This run uses the ASAP7 PDK with modified .lib files. The gates' delay, capacitance and power values were changed, so the results differ from those of the original ASAP7. The other PDK files (.lef, .gds, wire RC) are unchanged.

===== src/rtl/conv_pix_ingress.sv =====
// Ingress framer in front of the convolution line buffer. It counts columns, flags EOL,
// pads lines cut short by an early SOF, drops pre-SOF pixels, and inserts idle gaps after EOL.
package conv_pkg;
  localparam int unsigned PIX_W = 8;
  typedef logic [PIX_W-1:0] pixel_t;
endpackage

module conv_pix_ingress
  import conv_pkg::*;
#(
  parameter int unsigned LINE_W  = 64,
  parameter int unsigned EOL_GAP = 0,
  parameter pixel_t      PAD_VAL = '0
) (
  input  logic             clk,
  input  logic             arst,
  input  logic             in_vld_i,
  input  logic [PIX_W-1:0] in_dat_i,
  input  logic             in_sof_i,
  output logic             in_rdy_o,
  output logic             pixel_vld_o,
  output logic [PIX_W-1:0] pixel_dat_o,
  output logic             pixel_eol_o,
  output logic [1:0]       err_o,
  input  logic             err_clr_i
);

  localparam int unsigned CW = $clog2(LINE_W);
  localparam int unsigned GW = (EOL_GAP > 1) ? $clog2(EOL_GAP) : 1;
  localparam logic [CW-1:0] COL_LAST = CW'(LINE_W - 1);
  localparam logic [GW-1:0] GAP_LAST = (EOL_GAP > 0) ? GW'(EOL_GAP - 1) : '0;
  localparam bit HAS_GAP = (EOL_GAP > 0);

  typedef enum logic [2:0] {
    S_IDLE   = 3'd0,
    S_LINE   = 3'd1,
    S_PAD    = 3'd2,
    S_GAP    = 3'd3,
    S_REPLAY = 3'd4
  } state_e;

  state_e          state_q, state_d;
  logic [CW-1:0]   col_q, col_d;
  logic            hold_vld_q, hold_vld_d;
  logic [PIX_W-1:0] hold_dat_q, hold_dat_d;
  logic [GW-1:0]   gap_cnt_q, gap_cnt_d;
  logic            in_rdy_q, in_rdy_d;
  logic            pixel_vld_q, pixel_vld_d;
  logic [PIX_W-1:0] pixel_dat_q, pixel_dat_d;
  logic            pixel_eol_q, pixel_eol_d;
  logic [1:0]      err_q, err_d;
  logic [1:0]      err_set;

  logic xfer;
  logic col_last;
  logic gap_last;

  assign xfer     = in_vld_i & in_rdy_q;
  assign col_last = (col_q == COL_LAST);
  assign gap_last = (gap_cnt_q == GAP_LAST);

  // State and datapath registers
  always_ff @(posedge clk or posedge arst) begin
    if (arst) begin
      state_q     <= S_IDLE;
      col_q       <= '0;
      hold_vld_q  <= 1'b0;
      hold_dat_q  <= '0;
      gap_cnt_q   <= '0;
      in_rdy_q    <= 1'b0;
      pixel_vld_q <= 1'b0;
      pixel_dat_q <= '0;
      pixel_eol_q <= 1'b0;
      err_q       <= '0;
    end else begin
      state_q     <= state_d;
      col_q       <= col_d;
      hold_vld_q  <= hold_vld_d;
      hold_dat_q  <= hold_dat_d;
      gap_cnt_q   <= gap_cnt_d;
      in_rdy_q    <= in_rdy_d;
      pixel_vld_q <= pixel_vld_d;
      pixel_dat_q <= pixel_dat_d;
      pixel_eol_q <= pixel_eol_d;
      err_q       <= err_d;
    end
  end

  // Next-state logic
  always_comb begin
    state_d = state_q;
    unique case (state_q)
      S_IDLE: begin
        if (xfer && in_sof_i) state_d = S_LINE;
      end
      S_LINE: begin
        if (xfer) begin
          if (in_sof_i && (col_q != '0)) state_d = S_PAD;
          else if (col_last)             state_d = HAS_GAP ? S_GAP : S_LINE;
        end
      end
      S_PAD: begin
        if (col_last) state_d = HAS_GAP ? S_GAP : S_REPLAY;
      end
      S_GAP: begin
        if (gap_last) state_d = hold_vld_q ? S_REPLAY : S_LINE;
      end
      S_REPLAY: state_d = S_LINE;
      default:  state_d = S_IDLE;
    endcase
  end

  // Emit, column, hold and error updates
  always_comb begin
    col_d       = col_q;
    hold_vld_d  = hold_vld_q;
    hold_dat_d  = hold_dat_q;
    gap_cnt_d   = gap_cnt_q;
    pixel_vld_d = 1'b0;
    pixel_dat_d = pixel_dat_q;
    pixel_eol_d = 1'b0;
    err_set     = 2'b00;
    in_rdy_d    = (state_d == S_IDLE) || (state_d == S_LINE);
    unique case (state_q)
      S_IDLE: begin
        if (xfer) begin
          if (in_sof_i) begin
            pixel_vld_d = 1'b1;
            pixel_dat_d = in_dat_i;
            col_d       = CW'(1);
          end else begin
            err_set[0] = 1'b1;
          end
        end
      end
      S_LINE: begin
        if (xfer) begin
          if (!in_sof_i || (col_q == '0)) begin
            pixel_vld_d = 1'b1;
            pixel_dat_d = in_dat_i;
            if (col_last) begin
              pixel_eol_d = 1'b1;
              col_d       = '0;
              gap_cnt_d   = '0;
            end else begin
              col_d = col_q + CW'(1);
            end
          end else begin
            // Early SOF: park the pixel until the truncated line is padded out
            hold_vld_d = 1'b1;
            hold_dat_d = in_dat_i;
            err_set[1] = 1'b1;
          end
        end
      end
      S_PAD: begin
        pixel_vld_d = 1'b1;
        pixel_dat_d = PAD_VAL;
        if (col_last) begin
          pixel_eol_d = 1'b1;
          col_d       = '0;
          gap_cnt_d   = '0;
        end else begin
          col_d = col_q + CW'(1);
        end
      end
      S_GAP: begin
        gap_cnt_d = gap_cnt_q + GW'(1);
      end
      S_REPLAY: begin
        pixel_vld_d = 1'b1;
        pixel_dat_d = hold_dat_q;
        col_d       = CW'(1);
        hold_vld_d  = 1'b0;
      end
      default: ;
    endcase
    err_d = (err_q & ~{2{err_clr_i}}) | err_set;
  end

  assign in_rdy_o    = in_rdy_q;
  assign pixel_vld_o = pixel_vld_q;
  assign pixel_dat_o = pixel_dat_q;
  assign pixel_eol_o = pixel_eol_q;
  assign err_o       = err_q;

endmodule


===== config.mk =====
export PLATFORM = asap7
export DESIGN_NAME = conv_pix_ingress
export DESIGN_NICKNAME = d
export VERILOG_FILES = /design/src/rtl/conv_pix_ingress.sv
export SDC_FILE = /design/constraint.sdc
export NUM_CORES = 1
export LEC_CHECK = 0
export BC_NLDM_LIB_FILES = /design/modified/asap7sc7p5t_AO_RVT_FF_nldm_211120.lib /design/modified/asap7sc7p5t_INVBUF_RVT_FF_nldm_220122.lib /design/modified/asap7sc7p5t_OA_RVT_FF_nldm_211120.lib /design/modified/asap7sc7p5t_SIMPLE_RVT_FF_nldm_211120.lib /design/modified/asap7sc7p5t_SEQ_RVT_FF_nldm_220123.lib
export BUFFER_PORTS_ARGS = -buffer_cell BUFx2_ASAP7_75t_R
export CAP_MARGIN = 20
export CORE_MARGIN = 1
export CORE_UTILIZATION = 50
export CORNER = BC
export DETAILED_ROUTE_END_ITERATION = 7
export PLACE_DENSITY = 0.75
export SYNTH_ARGS = -nofsm -noshare
export SYNTH_HDL_FRONTEND = slang
export SYNTH_SLANG_ARGS = --single-unit

===== constraint.sdc =====
# times in ps, capacitances in fF
create_clock -name clk -period 450 [get_ports clk]
set_input_delay 90 -clock clk [delete_from_list [all_inputs] [get_ports clk]]
set_output_delay 90 -clock clk [all_outputs]
set_load 2 [all_outputs]

===== asap7_excerpts/config.mk =====
# Some lines of asap7/config.mk
# A value set with ?= is a default, which the design's own settings replace.
export DONT_USE_CELLS          = *x1p*_ASAP7* *xp*_ASAP7*
export DONT_USE_CELLS          += SDF* ICG*
export PLACE_DENSITY ?= 0.60
export MIN_ROUTING_LAYER       ?= M2
export MIN_CLK_ROUTING_LAYER   ?= M4
export MAX_ROUTING_LAYER       ?= M7

===== asap7_excerpts/tech.lef =====
# Some lines of asap7/lef/asap7_tech_1x_201209.lef
LAYER M2
  TYPE ROUTING ;
  DIRECTION HORIZONTAL ;
  WIDTH 0.018 ;
  PITCH 0.045 0.036 ;
END M2
LAYER M3
  TYPE ROUTING ;
  DIRECTION VERTICAL ;
  PITCH 0.036 ;
  WIDTH 0.018 ;
END M3
LAYER M4
  TYPE ROUTING ;
  DIRECTION HORIZONTAL ;
  PITCH 0.048 ;
  WIDTH 0.024 ;
END M4
LAYER M5
  TYPE ROUTING ;
  DIRECTION VERTICAL ;
  PITCH 0.048 ;
  WIDTH 0.024 ;
END M5
LAYER M6
  TYPE ROUTING ;
  DIRECTION HORIZONTAL ;
  PITCH 0.064 ;
  WIDTH 0.032 ;
END M6
LAYER M7
  TYPE ROUTING ;
  DIRECTION VERTICAL ;
  PITCH 0.064 ;
  WIDTH 0.032 ;
  TYPE ROUTING ;
  DIRECTION VERTICAL ;
END M7
# Some lines of asap7/lef/asap7sc7p5t_28_R_1x_220121a.lef
SITE asap7sc7p5t
  CLASS CORE ;
  SIZE 0.054 BY 0.270 ;
END asap7sc7p5t

===== asap7_excerpts/setRC.tcl =====
# Some lines of asap7/setRC.tcl
# Resistance in kohm and capacitance in fF, per um of wire. Final timing uses extracted values instead.
set_layer_rc -layer M2 -resistance 4.62311E-02 -capacitance 1.84542E-01
set_layer_rc -layer M3 -resistance 3.63251E-02 -capacitance 1.53955E-01
set_layer_rc -layer M4 -resistance 2.03083E-02 -capacitance 1.89434E-01
set_layer_rc -layer M5 -resistance 1.93005E-02 -capacitance 1.71593E-01
set_layer_rc -layer M6 -resistance 1.18619E-02 -capacitance 1.76146E-01
set_layer_rc -layer M7 -resistance 1.25311E-02 -capacitance 1.47030E-01
set_wire_rc -signal -resistance 3.23151E-02 -capacitance 1.73323E-01
set_wire_rc -clock -resistance 5.13971E-02 -capacitance 1.44549E-01

===== asap7_excerpts/modified/cells.lib =====
/* modified .lib (not the original values) */
/* An excerpt, not the whole library; the values are the modified ones that the flow read. Cells:
   for some kinds of gate, the type with the most instances after synthesis (run 1). It also covers
   part of the worst setup path after layout (run 1). Delay tables are given for some arcs of that
   path, cut to the rows and columns near its slews and loads. Of an arc's conditions, only those
   that set its delay on the path are kept. The other tables are samples, cut to their first index
   points. All files have the units and conditions of the first. Everything else is left out. */
/* /design/modified/asap7sc7p5t_AO_RVT_FF_nldm_211120.lib (modified) */
library (asap7sc7p5t_AO_RVT_FF_nldm_211120) {
  delay_model : table_lookup;
  capacitive_load_unit (1,ff);
  leakage_power_unit : "1pW";
  time_unit : "1ps";
  voltage_unit : "1V";
  nom_voltage : 0.77;
  lu_table_template (delay_template_7x7_x1) {
    variable_1 : input_net_transition;
    variable_2 : total_output_net_capacitance;
  }
  cell (AO22x1_ASAP7_75t_R) {
    area : 0.13122;
    leakage_power () {
      value : 47.4392;
    }
    pin (Y) {
      direction : output;
      function : "(A1 * A2) + (B1 * B2)";
      max_capacitance : 46.08;
    }
    pin (A1) {
      direction : input;
      capacitance : 0.406819;
    }
    pin (A2) {
      direction : input;
      capacitance : 0.442071;
    }
    pin (B1) {
      direction : input;
      capacitance : 0.430696;
    }
    pin (B2) {
      direction : input;
      capacitance : 0.456806;
    }
  }
  cell (AOI21x1_ASAP7_75t_R) {
    area : 0.11664;
    pin (Y) {
      direction : output;
      function : "(!A1 * !B) + (!A2 * !B)";
      max_capacitance : 23.04;
      timing () {
        related_pin : "B";
        timing_sense : negative_unate;
        timing_type : combinational;
        when : "(A1 * !A2)";
        cell_rise (delay_template_7x7_x1) {
          index_1 ("20, 40");
          index_2 ("0.36, 0.72, 1.44");
          values ( \
            "13.8602, 15.6787, 18.9809", \
            "17.7311, 20.0741, 24.4146" \
          );
        }
      }
    }
    pin (A1) {
      direction : input;
      capacitance : 1.21499;
    }
    pin (A2) {
      direction : input;
      capacitance : 1.06797;
    }
    pin (B) {
      direction : input;
      capacitance : 1.21679;
    }
  }
}
/* /design/modified/asap7sc7p5t_INVBUF_RVT_FF_nldm_220122.lib (modified) */
library (asap7sc7p5t_INVBUF_RVT_FF_nldm_211120) {
  lu_table_template (delay_template_7x7_x1) {
    variable_1 : input_net_transition;
    variable_2 : total_output_net_capacitance;
  }
  power_lut_template (power_template_7x7_x1) {
    variable_1 : input_transition_time;
    variable_2 : total_output_net_capacitance;
  }
  cell (BUFx2_ASAP7_75t_R) {
    area : 0.0729;
    leakage_power () {
      value : 121.77;
    }
    pin (Y) {
      direction : output;
      function : "A";
      max_capacitance : 92.16;
    }
    pin (A) {
      direction : input;
      capacitance : 0.54819;
    }
  }
  cell (BUFx3_ASAP7_75t_R) {
    area : 0.08748;
    pin (Y) {
      direction : output;
      function : "A";
      max_capacitance : 92.16;
      timing () {
        related_pin : "A";
        timing_sense : positive_unate;
        timing_type : combinational;
        cell_fall (delay_template_7x7_x1) {
          index_1 ("20, 40, 80");
          index_2 ("5.76, 11.52");
          values ( \
            "40.9083, 50.1962", \
            "50.2352, 59.7059", \
            "63.2944, 72.9872" \
          );
        }
      }
    }
    pin (A) {
      direction : input;
      capacitance : 0.658837;
    }
  }
  cell (INVx1_ASAP7_75t_R) {
    area : 0.04374;
    leakage_power () {
      value : 28.7023;
    }
    pin (Y) {
      direction : output;
      function : "!A";
      max_capacitance : 46.08;
      timing () {
        related_pin : "A";
        timing_sense : negative_unate;
        timing_type : combinational;
        cell_rise (delay_template_7x7_x1) {
          index_1 ("40, 80");
          index_2 ("1.44, 2.88, 5.76");
          values ( \
            "20.9252, 29.1594, 41.6277", \
            "28.2747, 39.251, 56.0365" \
          );
        }
      }
      internal_power () {
        related_pin : "A";
        rise_power (power_template_7x7_x1) {
          index_1 ("5, 10");
          index_2 ("0.72, 1.44");
          values ( \
            "0.187337, 0.19294", \
            "0.180373, 0.183745" \
          );
        }
      }
    }
    pin (A) {
      direction : input;
      capacitance : 0.69739;
    }
  }
}
/* /design/modified/asap7sc7p5t_OA_RVT_FF_nldm_211120.lib (modified) */
library (asap7sc7p5t_OA_RVT_FF_nldm_211120) {
  lu_table_template (delay_template_7x7_x1) {
    variable_1 : input_net_transition;
    variable_2 : total_output_net_capacitance;
  }
  power_lut_template (power_template_7x7_x1) {
    variable_1 : input_transition_time;
    variable_2 : total_output_net_capacitance;
  }
  cell (OA211x2_ASAP7_75t_R) {
    area : 0.11664;
    leakage_power () {
      value : 110.969;
    }
    pin (Y) {
      direction : output;
      function : "(A1 * B * C) + (A2 * B * C)";
      max_capacitance : 92.16;
      timing () {
        related_pin : "A2";
        timing_sense : positive_unate;
        timing_type : combinational;
        cell_fall (delay_template_7x7_x1) {
          index_1 ("40, 80");
          index_2 ("1.44, 2.88, 5.76");
          values ( \
            "57.091, 61.9826, 69.9922", \
            "71.9887, 77.1801, 85.5891" \
          );
        }
      }
      internal_power () {
        related_pin : "C";
        when : "(!A1 * A2 * B)";
        rise_power (power_template_7x7_x1) {
          index_1 ("5, 10");
          index_2 ("1.44, 2.88");
          values ( \
            "0.200753, 0.206001", \
            "0.198891, 0.203962" \
          );
        }
      }
    }
    pin (A1) {
      direction : input;
      capacitance : 0.622341;
    }
    pin (A2) {
      direction : input;
      capacitance : 0.655982;
    }
    pin (B) {
      direction : input;
      capacitance : 0.50257;
    }
    pin (C) {
      direction : input;
      capacitance : 0.51435;
    }
  }
}
/* /design/modified/asap7sc7p5t_SIMPLE_RVT_FF_nldm_211120.lib (modified) */
library (asap7sc7p5t_SIMPLE_RVT_FF_nldm_250407) {
  lu_table_template (delay_template_7x7) {
    variable_1 : input_net_transition;
    variable_2 : total_output_net_capacitance;
  }
  cell (AND3x1_ASAP7_75t_R) {
    area : 0.08748;
    cell_leakage_power : 81.2477;
    leakage_power () {
      value : 81.2477;
    }
    pin (Y) {
      direction : output;
      function : "(A * B * C)";
      max_capacitance : 46.08;
    }
    pin (A) {
      direction : input;
      capacitance : 0.561857;
    }
    pin (B) {
      direction : input;
      capacitance : 0.526704;
    }
    pin (C) {
      direction : input;
      capacitance : 0.555059;
    }
  }
  cell (AND5x1_ASAP7_75t_R) {
    area : 0.11664;
    pin (Y) {
      direction : output;
      function : "(A * B * C * D * E)";
      max_capacitance : 368.64;
      timing () {
        related_pin : "C";
        timing_sense : positive_unate;
        timing_type : combinational;
        cell_rise (delay_template_7x7) {
          index_1 ("40, 80");
          index_2 ("5.76, 11.52");
          values ( \
            "88.9118, 118.93", \
            "96.7758, 127.245" \
          );
        }
      }
    }
    pin (A) {
      direction : input;
      capacitance : 0.486572;
    }
    pin (B) {
      direction : input;
      capacitance : 0.448094;
    }
    pin (C) {
      direction : input;
      capacitance : 0.446878;
    }
    pin (D) {
      direction : input;
      capacitance : 0.446601;
    }
    pin (E) {
      direction : input;
      capacitance : 0.481948;
    }
  }
  cell (NAND2x1_ASAP7_75t_R) {
    area : 0.08748;
    cell_leakage_power : 50.3857;
    leakage_power () {
      value : 50.3857;
    }
    pin (Y) {
      direction : output;
      function : "(!A) + (!B)";
      max_capacitance : 46.08;
      timing () {
        related_pin : "A";
        timing_sense : negative_unate;
        timing_type : combinational;
        cell_rise (delay_template_7x7) {
          index_1 ("5, 10");
          index_2 ("0.72, 1.44, 2.88");
          values ( \
            "9.53858, 12.0014, 16.7886", \
            "11.5546, 14.0321, 18.852" \
          );
        }
      }
    }
    pin (A) {
      direction : input;
      capacitance : 1.23004;
    }
    pin (B) {
      direction : input;
      capacitance : 1.23183;
    }
  }
  cell (NOR2x1_ASAP7_75t_R) {
    area : 0.08748;
    cell_leakage_power : 30.7348;
    leakage_power () {
      value : 30.7348;
    }
    pin (Y) {
      direction : output;
      function : "(!A * !B)";
      max_capacitance : 46.08;
      timing () {
        related_pin : "A";
        timing_sense : negative_unate;
        timing_type : combinational;
        cell_rise (delay_template_7x7) {
          index_1 ("5, 10");
          index_2 ("0.72, 1.44");
          values ( \
            "6.79579, 8.68784", \
            "8.01646, 9.9689" \
          );
        }
      }
    }
    pin (A) {
      direction : input;
      capacitance : 1.1766;
    }
    pin (B) {
      direction : input;
      capacitance : 1.19253;
    }
  }
  cell (OR2x2_ASAP7_75t_R) {
    area : 0.08748;
    cell_leakage_power : 142.043;
    leakage_power () {
      value : 142.043;
    }
    pin (Y) {
      direction : output;
      function : "(A) + (B)";
      max_capacitance : 92.16;
      timing () {
        related_pin : "A";
        timing_sense : positive_unate;
        timing_type : combinational;
        cell_rise (delay_template_7x7) {
          index_1 ("5, 10, 20");
          index_2 ("1.44, 2.88");
          values ( \
            "19.4258, 22.629", \
            "21.5484, 24.7433", \
            "25.5488, 28.7436" \
          );
        }
      }
    }
    pin (A) {
      direction : input;
      capacitance : 0.493742;
    }
    pin (B) {
      direction : input;
      capacitance : 0.491956;
    }
  }
  cell (TIEHIx1_ASAP7_75t_R) {
    area : 0.04374;
    cell_leakage_power : 0.890791;
    leakage_power () {
      value : 0.890791;
    }
    pin (H) {
      direction : output;
      function : "1";
    }
  }
  cell (XOR2x2_ASAP7_75t_R) {
    area : 0.16038;
    cell_leakage_power : 140.371;
    leakage_power () {
      value : 140.371;
    }
    pin (Y) {
      direction : output;
      function : "(A * !B) + (!A * B)";
      max_capacitance : 92.16;
      timing () {
        related_pin : "A";
        timing_sense : non_unate;
        timing_type : combinational;
        cell_rise (delay_template_7x7) {
          index_1 ("5, 10, 20");
          index_2 ("1.44, 2.88");
          values ( \
            "34.7369, 38.6246", \
            "36.9435, 40.8373", \
            "40.781, 44.6781" \
          );
        }
      }
    }
    pin (A) {
      direction : input;
      capacitance : 1.01574;
    }
    pin (B) {
      direction : input;
      capacitance : 1.10337;
    }
  }
}
/* /design/modified/asap7sc7p5t_SEQ_RVT_FF_nldm_220123.lib (modified) */
library (asap7sc7p5t_SEQ_RVT_FF_nldm_220123) {
  lu_table_template (delay_template_7x7) {
    variable_1 : input_net_transition;
    variable_2 : total_output_net_capacitance;
  }
  power_lut_template (passive_power_template_7x1) {
    variable_1 : input_transition_time;
  }
  cell (DFFASRHQNx1_ASAP7_75t_R) {
    area : 0.37908;
    leakage_power () {
      value : 131.563;
    }
    pin (QN) {
      direction : output;
      function : "IQN";
      max_capacitance : 46.08;
      timing () {
        related_pin : "CLK";
        timing_sense : non_unate;
        timing_type : rising_edge;
        cell_fall (delay_template_7x7) {
          index_1 ("40, 80");
          index_2 ("5.76, 11.52");
          values ( \
            "74.6067, 92.48", \
            "80.9402, 98.8326" \
          );
        }
      }
    }
    pin (CLK) {
      direction : input;
      capacitance : 0.558499;
      internal_power () {
        when : "(!D * !RESETN * !SETN * !QN)";
        rise_power (passive_power_template_7x1) {
          index_1 ("5, 10");
          values ( \
            "0.264255, 0.260431" \
          );
        }
      }
    }
    pin (D) {
      direction : input;
      capacitance : 0.692006;
    }
    pin (RESETN) {
      direction : input;
      capacitance : 0.891229;
    }
    pin (SETN) {
      direction : input;
      capacitance : 1.29255;
    }
    ff (IQN,IQNN) {
      clear : "!SETN";
      clocked_on : "CLK";
      next_state : "!D";
      preset : "!RESETN";
    }
  }
}

The following results are with the modified .lib, not the original.
Yosys cells after proc, flatten, opt, wreduce, memory -nomap -nowiden --
Index checks and enable logic that the tools add are counted.
Cells by class: equality and inequality tests 11, reduce and logical (&&, ||, !) cells 17, mux-type cells 41, bitwise logic cells 5, add/subtract/negate cells 2
Operator list (count):
- $mux 8 | 4
- $pmux 8 s4 | 1
- $mux 6 | 5
- $pmux 6 s4 | 1
- $mux 3 | 7
- $mux 1 | 18
- $pmux 3 s5 | 1
- $ne 2x2->1 const B | 5
- $reduce_and 3->1 | 3
- $add 6x1->6 const B | 1
- $eq 3x1->1 const B | 2
- $eq 3x2->1 const B | 2
- $eq 6x6->1 const B | 1
- $logic_not 3->1 | 2
- $logic_not 6->1 | 1
- $pmux 1 s3 | 2
- $reduce_bool 6->1 | 1
- $reduce_and 5->1 | 1
- $pmux 1 s2 | 2
- $reduce_bool 4->1 | 1
- $eq 3x3->1 const B | 1
- $reduce_bool 3->1 | 1
- $and 2x2->2 | 1
- $logic_and 1x1->1 | 2
- other kinds (9) | 10
Word-level totals: register bits 32, output and inout port bits 13, input bits 13, logic and storage cells 86

Depth between registers and ports, before layout --
Gate-level depths: netlist (run 1).
depth after elaboration 7, mapped depth 7

Worst setup path after synthesis (run 1) --
Ideal clock, no wire load.
kind register to register, from register col_q[0], to register col_q[5], stages on the path, launching flop included 8, period minus slack after synthesis 369.4 ps, setup time 17.1 ps, data required time 432.9 ps, slack 80.6 ps, arrival time 352.3 ps, buffers on the path 2, path through DFFASRHQNx1 > BUFx6f > AND4x1 > AND5x1 > AOI211x1 > OAI21x1 > BUFx6f > AO21x2
Between the ends: word-level cells in the longest chain between the ends 5, elaborated cells between the ends (all ways) 10, those cells by class 1 x add/sub; 2 x eq/ne; 4 x mux; 3 x reduce/logical
RTL lines:
- start: declaration | line 43 | logic [CW-1:0] col_q, col_d;
- start signal: assignment | line 77 | col_q <= col_d;
- $add 6x1->6 / $eq 6x6->1 (equally long branches) | line 146, 164, 59
- $mux 6 | line 141, 159
- $mux 6 | line 138 | if (!in_sof_i || (col_q == '0)) begin
- $mux 6 | line 137 | if (xfer) begin
- $pmux 6 s4 | line 124 | unique case (state_q)
Several ways; a longest one is shown, not always the timed one. The select of a mux whose other input is x is not followed. A chain may end at the register's enable or synchronous reset.

Final worst setup path (run 1) --
from register state_q[0], to register col_q[0]
Between the ends: word-level cells in the longest chain between the ends 3, elaborated cells between the ends (all ways) 11, those cells by class 7 x eq/ne; 1 x mux; 3 x reduce/logical
RTL lines:
- start: declaration | line 42 | state_e state_q, state_d;
- start signal: assignment | line 76 | state_q <= state_d;
- $eq 3x2->1 (tied with other cells) | line 124
- $reduce_bool 4->1 (no source line) / $ne 2x2->1 (equally long branches)
- $reduce_and 5->1 (no source line)
Several ways; a longest one is shown, not always the timed one.

Cells and area after synthesis (run 1), for the excerpt's cell types --
Instances and area:
- INVx1 | count 36, total area 1.575 um^2
- DFFASRHQNx1 | count 32, total area 12.131 um^2
- OA211x2 | count 15, total area 1.750 um^2
- OR2x2 | count 9, total area 0.787 um^2
- AO22x1 | count 8, total area 1.050 um^2
- AND3x1 | count 8, total area 0.700 um^2
- BUFx2 | count 6, total area 0.437 um^2
- NAND2x1 | count 5, total area 0.437 um^2
- NOR2x1 | count 5, total area 0.437 um^2
- AOI21x1 | count 3, total area 0.350 um^2
- AND5x1 | count 2, total area 0.233 um^2
- XOR2x2 | count 1, total area 0.160 um^2
- BUFx3 | count 1, total area 0.087 um^2
- TIEHIx1 | count 1, total area 0.044 um^2
- other types (15) | count 65, total area 6.721 um^2
- total | count 197, total area 26.900 um^2

Cell delays on the worst setup path of the routed design (run 1) --
With extracted wires. A load is pins plus wire; the timer also models wire resistance, so a delay can differ from the table's value at that load.
Launch: kind register to register, launch clock arrival 75.9 ps
Arcs:
- DFFASRHQNx1 | pins CLK -> QN, edges rise -> fall, input wire delay 0.0 ps, input slew 44.9 ps, fanout 13, output load 10.05 fF, cell delay 88.1 ps, output arrival 164.1 ps
- INVx1 | pins A -> Y, edges fall -> rise, input wire delay 1.0 ps, input slew 74.0 ps, fanout 6, output load 4.07 fF, cell delay 44.3 ps, output arrival 209.4 ps
- AND5x1 | pins C -> Y, edges rise -> rise, input wire delay 0.3 ps, input slew 57.5 ps, fanout 1, output load 1.03 fF, cell delay 67.5 ps, output arrival 277.2 ps
- AOI211x1 | pins A2 -> Y, edges rise -> fall, input wire delay 0.1 ps, input slew 27.5 ps, fanout 2, output load 2.42 fF, cell delay 34.5 ps, output arrival 311.8 ps
- BUFx3 | pins A -> Y, edges fall -> fall, input wire delay 0.3 ps, input slew 46.2 ps, fanout 13, output load 10.22 fF, cell delay 58.2 ps, output arrival 370.2 ps
- OA211x2 | pins A2 -> Y, edges fall -> fall, input wire delay 1.1 ps, input slew 44.0 ps, fanout 1, output load 1.34 fF, cell delay 58.2 ps, output arrival 429.6 ps
- AOI21x1 | pins B -> Y, edges fall -> rise, input wire delay 0.1 ps, input slew 20.2 ps, fanout 1, output load 0.74 fF, cell delay 15.8 ps, output arrival 445.5 ps
End of the path: arrival time 445.6 ps, data required time 511.4 ps, slack 65.8 ps

The following results are with the modified .lib, not the original.
==> impl_metrics.env, run 1 <==
export IMPL_gp_congestion=0.5049
export IMPL_worst_pin_slew_ps=148.7
export IMPL_clock_fmax_mhz=2603
export IMPL_synthDominantCellAreaShare_pct=45.09
export IMPL_firstDrtPassIters=3
export IMPL_syn_instance_count=197
export IMPL_tritoncts="built"
export IMPL_cts_hold_buffers=0
export IMPL_layout_nets=266
export IMPL_required_ps=511
export IMPL_p_per_area_nw_per_um2=16880
export IMPL_wl_m3_um=228
export IMPL_slew_headroom_pct=53.55
export IMPL_cp_slowest_stage_delay_ps=88
export IMPL_worstPathCellList="INVx1 > AND5x1 > AOI211x1 > BUFx3 > OA211x2 > AOI21x1"
export IMPL_start_kind="flop"
export IMPL_htreeDepth=2
export IMPL_synth_comb_area_leader="compound AO/OA/AOI/OAI gates"
export IMPL_multi_input_area_um2=12.13
export IMPL_place_port_buffers=25
export IMPL_rrSetupSlack_ps=66
export IMPL_area_delta_synth_final_pct=18.27
export IMPL_tns_ps=0
export IMPL_r2r_end="col_q[0]"
export IMPL_grt_pass1_wl_um=790
export IMPL_setup_viol=0
export IMPL_die_width_um=9.334
export IMPL_crit_path_end_kind="flop"
export IMPL_hold_viol=0
export IMPL_postCtsSetupBuffers=0
export IMPL_hold_class="in2reg"
export IMPL_fin_skew_ps=6.485
export IMPL_synth_xor_area_share_pct=0.5962
export IMPL_maxCapViolCount=0
export IMPL_n_antenna_cell=0
export IMPL_grt_total_usage_pct=6.892
export IMPL_grt_max_degree=33
export IMPL_reg2reg_depth=6
export IMPL_clkSlewWorstSetupHoldPaths_ps=45
export IMPL_finalCritPeriodShare_pct=85.37
export IMPL_cts_resized=0
export IMPL_crit_path_max_fanout=13
export IMPL_die_h_um=9.334
export IMPL_routedWlPerCell_um=1.539
export IMPL_layout_setup_ws_ps=65.82
export IMPL_m4RoutedLength_um=47
export IMPL_yosys_top_cells_area="DFFASRHQNx1 45%, OA211x2 6.5%, INVx1 5.9%, OA21x2 4.6%, AO22x1 3.9%"
export IMPL_syn_avg_cell_area_um2=0.1365
export IMPL_first_iter_violations=70
export IMPL_synth_distinct_cells=29
export IMPL_cp_arrival_ps=446
export IMPL_ys_warn_count=1
export IMPL_cts_buffers=5
export IMPL_holdPathEnd="err_o[0]"
export IMPL_yosysSeqAreaShare_pct=45.09
export IMPL_drv_slew=0
export IMPL_initial_utilization_pct=52.56
export IMPL_wl_m2_um=178
export IMPL_clk_path_buf_depth=2
export IMPL_ys_flop_type="DFFASRHQNx1"
export IMPL_fp_row_count=26
export IMPL_holdPathStages=2
export IMPL_synthAdderAreaFrac_pct=0
export IMPL_vdd_drop_max_uv=3840
export IMPL_dpl_hpwl_um=342.6
export IMPL_dp_slack_ps=64.18
export IMPL_worstHoldStart="err_clr_i"
export IMPL_crit_type="reg2reg"
export IMPL_layout_drive_gt1_share_pct=35.04
export IMPL_period_minus_slack_ps=384.2
export IMPL_synth_compound_area_share_pct=26.18
export IMPL_grt_overflow=0
export IMPL_clkLatencyLatePin_ps=78
export IMPL_rsz0062_at_grt="no"
export IMPL_leakage_nw=15.03
export IMPL_synth_simple_area_share_pct=18.32
export IMPL_outcome="completed"
export IMPL_slowest_stage="DFFASRHQNx1"
export IMPL_core_area_um2=51.18
export IMPL_detail_route_antenna_nets=0
export IMPL_io_pins=26
export IMPL_power_mw=0.5369
export IMPL_async_flop_share_pct=100.0
export IMPL_path_buf_inv=2
export IMPL_r2r_start="state_q[0]"
export IMPL_n_fill_cell=296
export IMPL_drt_wl_total_um=471
export IMPL_ys_ff_latch=32
export IMPL_cp_top_family="compound AO/OA/AOI/OAI gates"
export IMPL_register_area_um2=12.13
export IMPL_num_vias=1922
export IMPL_grt_pass1_vias=1811
export IMPL_drc=0
export IMPL_yosysTopAreaCell="DFFASRHQNx1"
export IMPL_die_area_um2=87.12
export IMPL_netlist_area_um2=26.90
export IMPL_cts_root_buf="BUFx2"
export IMPL_viasPerCell=6.281
export IMPL_cts_sinks=32
[cell usage after synthesis (all sizes together) (2+ instances only)]
cell	count
OA21	12
AND5	2
AND3	8
AO32	3
OR4	2
AO21	15
OR5	3
OR2	10
DFFASRHQN	32
AO22	8
OAI21	5
NAND2	5
NOR2	5
AND4	6
AOI21	3
OR3	5
INV	37
BUF	10
AND2	7
OA211	15
[metal layers]
layer	vias up	GRT usage, %	part of all wire [%]
M7	-	0	0
M6	0	0	0
M5	0	2.203	3.4
M4	18	2.766	10
M3	94	13.17	48
M2	1049	15.65	38
M1	761	-	-
[per-stage QoR]
step	area (µm²)	util, %	cells	hold slack, ps
finish	31.81	62.17	306	32.25
floorplan	28.26	-	228	49.13
detailed placement	30.90	60.37	298	51.23
global placement	30.90	60.37	298	50.83
global route	31.81	62.17	306	28.43
CTS	31.81	62.17	306	30.73
[how the worst max path moves through the flow]
stage | slack (ps) | startpoint | endpoint | cells after the start
2_1_floorplan | 81 | col_q[0] | col_q[5] | 7
4_1_cts | 67 | state_q[0] | col_q[0] | 6
6_report | 66 | state_q[0] | col_q[0] | 6
5_1_grt | 54 | state_q[0] | col_q[0] | 6
3_3_place_gp | 66 | in_sof_i | hold_dat_q[5] | 6
3_5_place_dp | 64 | in_sof_i | hold_dat_q[6] | 6
[cells in the final DEF, fill, tap and decap left out, drive strengths merged, types with 8 or more instances in the layout]
cell type and count:
AO21 15, OR2 10, OA211 15, TIEHI 32, DFFASRHQN 32, BUF 36
OA21 12, AO22 8, AND3 8, INV 37
[report_power, final]
group / total [mW] / switching, mW / internal (mW)
clock network: 0.0833 / 0.0400 / 0.0432
registers: 0.164 / 0.0350 / 0.129
logic: 0.290 / 0.139 / 0.151
total: 0.537 / 0.214 / 0.323
[cell families (layout without fill, tap and decap cells)]
family          after synthesis  after routing
buf+inv                      47             73
flops                        32             32
other cells                   1             32
compound gates               63             63
xor+xnor                      1              1
simple gates                 53             53
[final cells by class]
cell class              instances  area share [%]
clock buffers                   8           2.887
repair buffers                 28           6.554
well taps                      52           4.766
inverters                      37           5.133
multi-input cells             117           38.13
tie cells                      32           4.400
flip-flops and latches         32           38.13
[sequential cells by signal, indices dropped and copies added, names as in the netlist]
name	flops
col_q	6
err_o	2
gap_cnt_q	1
hold_dat_q	8
hold_vld_q	1
in_rdy_o	1
pixel_dat_o	8
pixel_eol_o	1
pixel_vld_o	1
state_q	3
[worst register-to-register path, stage delays in order (launching register included)]
cell         delay (ps)
DFFASRHQNx1          88
INVx1                45
AND5x1               68
AOI211x1             35
BUFx3                58
OA211x2              59
AOI21x1              16
Note: power is estimated with default switching activity, not from simulation.
==> run 2: changes to the inputs <==
==> constraint.sdc (replaced) <==
# times in ps, capacitances in fF
create_clock -name clk -period 450 [get_ports clk]
set_input_delay 45 -clock clk [delete_from_list [all_inputs] [get_ports clk]]
set_output_delay 45 -clock clk [all_outputs]
set_load 2 [all_outputs]
The following results are with the modified .lib, not the original.
==> impl_metrics.env, run 2 (synthesis results as in run 1) <==
export IMPL_clkLatencyLatePin_ps=78
export IMPL_required_ps=510
export IMPL_cts_buffers=5
export IMPL_postPlaceCellArea_um2=30.90
export IMPL_layout_drive_gt1_share_pct=35.29
export IMPL_htreeDepth=2
export IMPL_p_per_area_nw_per_um2=16410
export IMPL_first_iter_violations=63
export IMPL_cts_root_buf="BUFx2"
export IMPL_die_width_um=9.334
export IMPL_dp_slack_ps=83.58
export IMPL_num_vias=1922
export IMPL_tns_ps=0
export IMPL_layout_cells_non_filler=307
export IMPL_io_pins=26
export IMPL_layout_commonest_cell="INVx1"
export IMPL_dp_cells=298
export IMPL_crit_path_end_kind="flop"
export IMPL_rsz0062_at_grt="no"
export IMPL_drt_wl_total_um=471
export IMPL_start_kind="flop"
export IMPL_fin_area_um2=31.64
export IMPL_clk_path_buf_depth=2
export IMPL_vdd_drop_max_uv=3275
export IMPL_fin_skew_ps=6.433
export IMPL_viasPerCell=6.261
export IMPL_leakage_nw=14.68
export IMPL_period_minus_slack_ps=379.8
export IMPL_crit_type="reg2reg"
export IMPL_layout_setup_ws_ps=70.23
export IMPL_detail_route_antenna_nets=0
export IMPL_slew_headroom_pct=52.72
export IMPL_outcome="completed"
export IMPL_utilization_pct=61.82
export IMPL_grt_pass1_wl_um=812
export IMPL_crit_path_max_fanout=11
export IMPL_layout_nets=267
export IMPL_dpl_hpwl_um=347.3
export IMPL_n_antenna_cell=0
export IMPL_drv_slew=0
export IMPL_core_area_um2=51.18
export IMPL_firstDrtPassIters=3
export IMPL_die_h_um=9.334
export IMPL_place_port_buffers=25
export IMPL_worst_pin_slew_ps=151.3
export IMPL_grt_overflow=0
export IMPL_layout_common_cells="36 x INVx1, 32 x DFFASRHQNx1, 32 x TIEHIx1, 31 x BUFx2, 15 x OA211x2"
export IMPL_area_delta_synth_final_pct=17.62
export IMPL_hold_class="in2async"
export IMPL_clock_fmax_mhz=2633
export IMPL_cts_resized=0
export IMPL_cts_sinks=32
export IMPL_cts_hold_buffers=1
export IMPL_grt_total_usage_pct=7.245
export IMPL_tritoncts="built"
export IMPL_grt_pass1_vias=1840
export IMPL_drc=0
export IMPL_gp_congestion=0.5064
export IMPL_hold_viol=0
export IMPL_finalCritPeriodShare_pct=84.39
export IMPL_die_area_um2=87.12
export IMPL_initial_utilization_pct=52.56
export IMPL_setup_viol=0
export IMPL_fp_row_count=26
export IMPL_cp_arrival_ps=440
export IMPL_clkSlewWorstSetupHoldPaths_ps=47
export IMPL_grt_max_degree=18
export IMPL_maxCapViolCount=0
export IMPL_postCtsSetupBuffers=0
export IMPL_routedWlPerCell_um=1.534
[run 2: area by class of cell]
cell class                      instances  area, µm²
Fill cell                             310      19.54
Inverter                               37      1.633
Tap cell                               52      1.516
Clock buffer                            7     0.5832
Tie cell                               32      1.400
Multi-Input combinational cell        117      12.13
Clock inverter                          1    0.08748
Timing Repair Buffer                   29      2.158
Sequential cell                        32      12.13
[run 2: layer usage]
layer / global-route usage (%) / vias up / wire, µm
M1: - / 763 / -
M2: 16.43 / 1047 / 185
M3: 13.75 / 91 / 227
M4: 2.860 / 21 / 39
M5: 2.545 / 0 / 19
M6: 0 / 0 / 0
M7: 0 / - / 0
[run 2: critical path: stages, from the launching register on]
cell	delay, ps
DFFASRHQNx1	76
AND4x1	49
AND2x2	39
OR5x1	77
INVx1	67
OA21x2	50
[run 2: stage by stage]
step	hold WS (ps)	total power, mW
after floorplan	43.96	0.4247
after global placement	50.72	0.4538
after detailed placement	51.20	0.4541
after CTS	3.839	0.5204
after global routing	3.114	0.5415
final	4.673	0.5193
[run 2: worst paths after layout]
check,start,end,slack (ps),cells after the start
worst max-delay path,col_q[0],hold_vld_q,70,5
worst min-delay path,arst,hold_dat_q[0],5,2
worst max register to register,col_q[0],hold_vld_q,70,5
worst min register to register,err_o[0],err_o[0],50,1
max in group asynchronous,arst,pixel_eol_o,323,3
min in group clk,in_dat_i[5],pixel_dat_o[5],8,3
[run 2: power breakdown]
group | internal, mW | leakage [nW] | switching [mW] | total (mW)
combinational | 0.151 | 11.6 | 0.139 | 0.290
clock | 0.0263 | 0.590 | 0.0401 | 0.0664
sequential | 0.129 | 2.51 | 0.0344 | 0.163
total | 0.306 | 14.7 | 0.213 | 0.519
==> run 3: changes to the inputs <==
--- a/config.mk
+++ b/config.mk
@@ -5,6 +5,7 @@
 export SDC_FILE = /design/constraint.sdc
 export NUM_CORES = 1
 export LEC_CHECK = 0
+export ABC_AREA = 1
 export BC_NLDM_LIB_FILES = /design/modified/asap7sc7p5t_AO_RVT_FF_nldm_211120.lib /design/modified/asap7sc7p5t_INVBUF_RVT_FF_nldm_220122.lib /design/modified/asap7sc7p5t_OA_RVT_FF_nldm_211120.lib /design/modified/asap7sc7p5t_SIMPLE_RVT_FF_nldm_211120.lib /design/modified/asap7sc7p5t_SEQ_RVT_FF_nldm_220123.lib
 export BUFFER_PORTS_ARGS = -buffer_cell BUFx2_ASAP7_75t_R
 export CAP_MARGIN = 20
@@ -12,7 +13,7 @@
 export CORE_UTILIZATION = 50
 export CORNER = BC
 export DETAILED_ROUTE_END_ITERATION = 7
-export PLACE_DENSITY = 0.75
+export PLACE_DENSITY = 0.74
 export SYNTH_ARGS = -nofsm -noshare
 export SYNTH_HDL_FRONTEND = slang
 export SYNTH_SLANG_ARGS = --single-unit
==> constraint.sdc (replaced) <==
# times in ps, capacitances in fF
create_clock -name clk -period 361 [get_ports clk]
set_input_delay 36.1 -clock clk [delete_from_list [all_inputs] [get_ports clk]]
set_output_delay 36.1 -clock clk [all_outputs]
set_load 2 [all_outputs]
The following results are with the modified .lib, not the original.
==> impl_metrics.env, run 3 <==
export IMPL_ys_ff_latch=32
export IMPL_layout_commonest_cell="NOR2x1"
export IMPL_postPlaceCellArea_um2=34.26
export IMPL_postCtsSetupBuffers=0
export IMPL_drv_slew=0
export IMPL_yosys_top_cells_area="DFFASRHQNx1 40%, NOR2x1 18%, NOR3x1 12%, INVx1 7.5%, AOI21x1 4.6%"
export IMPL_vdd_drop_max_uv=3743
export IMPL_m4RoutedLength_um=27
export IMPL_viasPerCell=5.178
export IMPL_grt_overflow=0
export IMPL_setup_viol=0
export IMPL_cp_slowest_stage_delay_ps=81
export IMPL_required_ps=421
export IMPL_worst_pin_slew_ps=152.0
export IMPL_first_iter_violations=38
export IMPL_grt_pass1_vias=1818
export IMPL_slowest_stage="DFFASRHQNx1"
export IMPL_ys_warn_count=1
export IMPL_syn_instance_count=226
export IMPL_synth_common_cells="62 x NOR2x1, 52 x INVx1, 32 x DFFASRHQNx1"
export IMPL_grt_total_usage_pct=6.160
export IMPL_hold_class="in2reg"
export IMPL_cts_buffers=5
export IMPL_hold_ws_ps=5.534
export IMPL_clk_path_buf_depth=2
export IMPL_layout_common_cells="62 x NOR2x1, 52 x INVx1, 41 x BUFx2, 32 x DFFASRHQNx1, 32 x TIEHIx1"
export IMPL_cts_resized=0
export IMPL_place_port_buffers=25
export IMPL_hold_viol=0
export IMPL_tns_ps=0
export IMPL_cts_sinks=32
export IMPL_finalCritPeriodShare_pct=84.44
export IMPL_firstDrtPassIters=3
export IMPL_crit_path_end_kind="flop"
export IMPL_die_area_um2=95.47
export IMPL_clock_fmax_mhz=3281
export IMPL_wl_m3_um=223
export IMPL_start_kind="flop"
export IMPL_cts_root_buf="BUFx2"
export IMPL_slew_headroom_pct=52.50
export IMPL_die_width_um=9.771
export IMPL_synthDominantCellAreaShare_pct=40.17
export IMPL_io_pins=26
export IMPL_dpl_hpwl_um=356.8
export IMPL_layout_drive_gt1_share_pct=19.87
export IMPL_cp_arrival_ps=365
export IMPL_yosysSeqAreaShare_pct=40.17
export IMPL_drc=0
export IMPL_worstPathCellList="INVx2 > NOR3x1 > NOR2x2 > INVx4 > NOR2x2 > NOR2x1 > NOR2x1"
export IMPL_grt_pass1_wl_um=771
export IMPL_clkSlewWorstSetupHoldPaths_ps=47
export IMPL_ys_flop_type="DFFASRHQNx1"
export IMPL_leakage_nw=13.29
export IMPL_netlist_area_um2=30.20
export IMPL_clkLatencyLatePin_ps=77
export IMPL_grt_max_degree=19
export IMPL_initial_utilization_pct=51.72
export IMPL_synth_distinct_cells=23
export IMPL_n_antenna_cell=0
export IMPL_fp_row_count=28
export IMPL_num_vias=1828
export IMPL_reg2reg_depth=7
export IMPL_detail_route_antenna_nets=0
export IMPL_gp_congestion=0.5014
export IMPL_layout_nets=309
export IMPL_utilization_pct=61.64
export IMPL_holdPathStages=4
export IMPL_crit_path_max_fanout=15
export IMPL_tritoncts="built"
export IMPL_yosysTopAreaCell="DFFASRHQNx1"
export IMPL_fin_skew_ps=5.484
export IMPL_htreeDepth=2
export IMPL_maxCapViolCount=0
export IMPL_area_delta_synth_final_pct=19.17
export IMPL_syn_avg_cell_area_um2=0.1336
export IMPL_wl_m2_um=174
export IMPL_rsz0062_at_grt="no"
export IMPL_routedWlPerCell_um=1.261
export IMPL_crit_type="reg2reg"
export IMPL_die_h_um=9.771
export IMPL_fin_area_um2=35.98
export IMPL_core_area_um2=58.38
export IMPL_async_flop_share_pct=100.0
export IMPL_synth_most_common_cell="NOR2x1"
export IMPL_p_per_area_nw_per_um2=22090
export IMPL_drt_wl_total_um=445
export IMPL_outcome="completed"
export IMPL_period_minus_slack_ps=304.8
==> run 3: changes by cell type after synthesis, sizes merged, moves of 6 or more <==
cell and delta:
OA211 -15, AO21 -13, AOI22 +9, AO22 -8, NOR3 +22, INV +19
NOR2 +62, OA21 -12, NAND2 +8, AND4 -6, AOI21 +9, AND3 -7
OR2 -10
==> run 3: through the flow <==
stage,power (mW),std cells,worst slack (ps)
finish,0.7950,353,56.18
global route,0.8263,353,50.23
CTS,0.8020,353,61.13
detailed placement,0.6945,334,71.94
global placement,0.6901,334,76.27
floorplan,0.6560,257,92.11
==> run 3: timing repair <==
action | CTS | global route
hold buffers | 11 | 0
hold endpoints to repair | 34 | 0
endpoints found under the setup margin | 0 | 0
==> run 3: cell families (layout without fill, tap and decap cells) <==
logic type | after synthesis | count (layout) | share of synthesized area, %
AND/OR/NAND/NOR | 105 | 105 | 37.08
buffers and inverters | 62 | 102 | 11.69
flip-flops | 32 | 32 | 40.17
AO/OA/AOI/OAI | 26 | 26 | 10.91
other | 1 | 32 | 0.1449
==> run 3: per-layer routing <==
layer  share of wire (%)  global-route usage, %
M2                    39                  13.23
M3                    50                  12.49
M4                   6.1                  1.927
M5                   4.7                  2.489
M6                     0                      0
M7                     0                      0
==> run 3: area by class of cell <==
class | count | area (µm²)
Tie cell | 32 | 1.400
Tap cell | 56 | 1.633
Timing Repair Buffer | 38 | 2.858
Inverter | 56 | 2.552
Multi-Input combinational cell | 131 | 14.49
Clock buffer | 8 | 0.9185
Sequential cell | 32 | 12.13
Fill cell | 323 | 22.39
==> run 3: worst max-delay path: cells and delay by family, from the launching register on <==
kind	cells	cell delay, ps
simple gates	5	133
flops	1	81
buf+inv	2	63
==> run 3: final timing paths <==
path                                    start       endpoint  slack, ps
worst max register to register     state_q[0]       col_q[5]         56
worst min-delay path              in_dat_i[0]  hold_dat_q[0]          6
min in group asynchronous                arst  hold_dat_q[1]         21
worst min register to register  hold_dat_q[4]  hold_dat_q[4]         48
max in group asynchronous                arst       err_o[1]        238
worst max-delay path               state_q[0]       col_q[5]         56
==> run 3: power by group <==
| part | internal (mW) | switching (mW) |
|---|---|---|
| sequential | 0.178 | 0.0522 |
| combinational | 0.165 | 0.296 |
| clock | 0.0539 | 0.0501 |
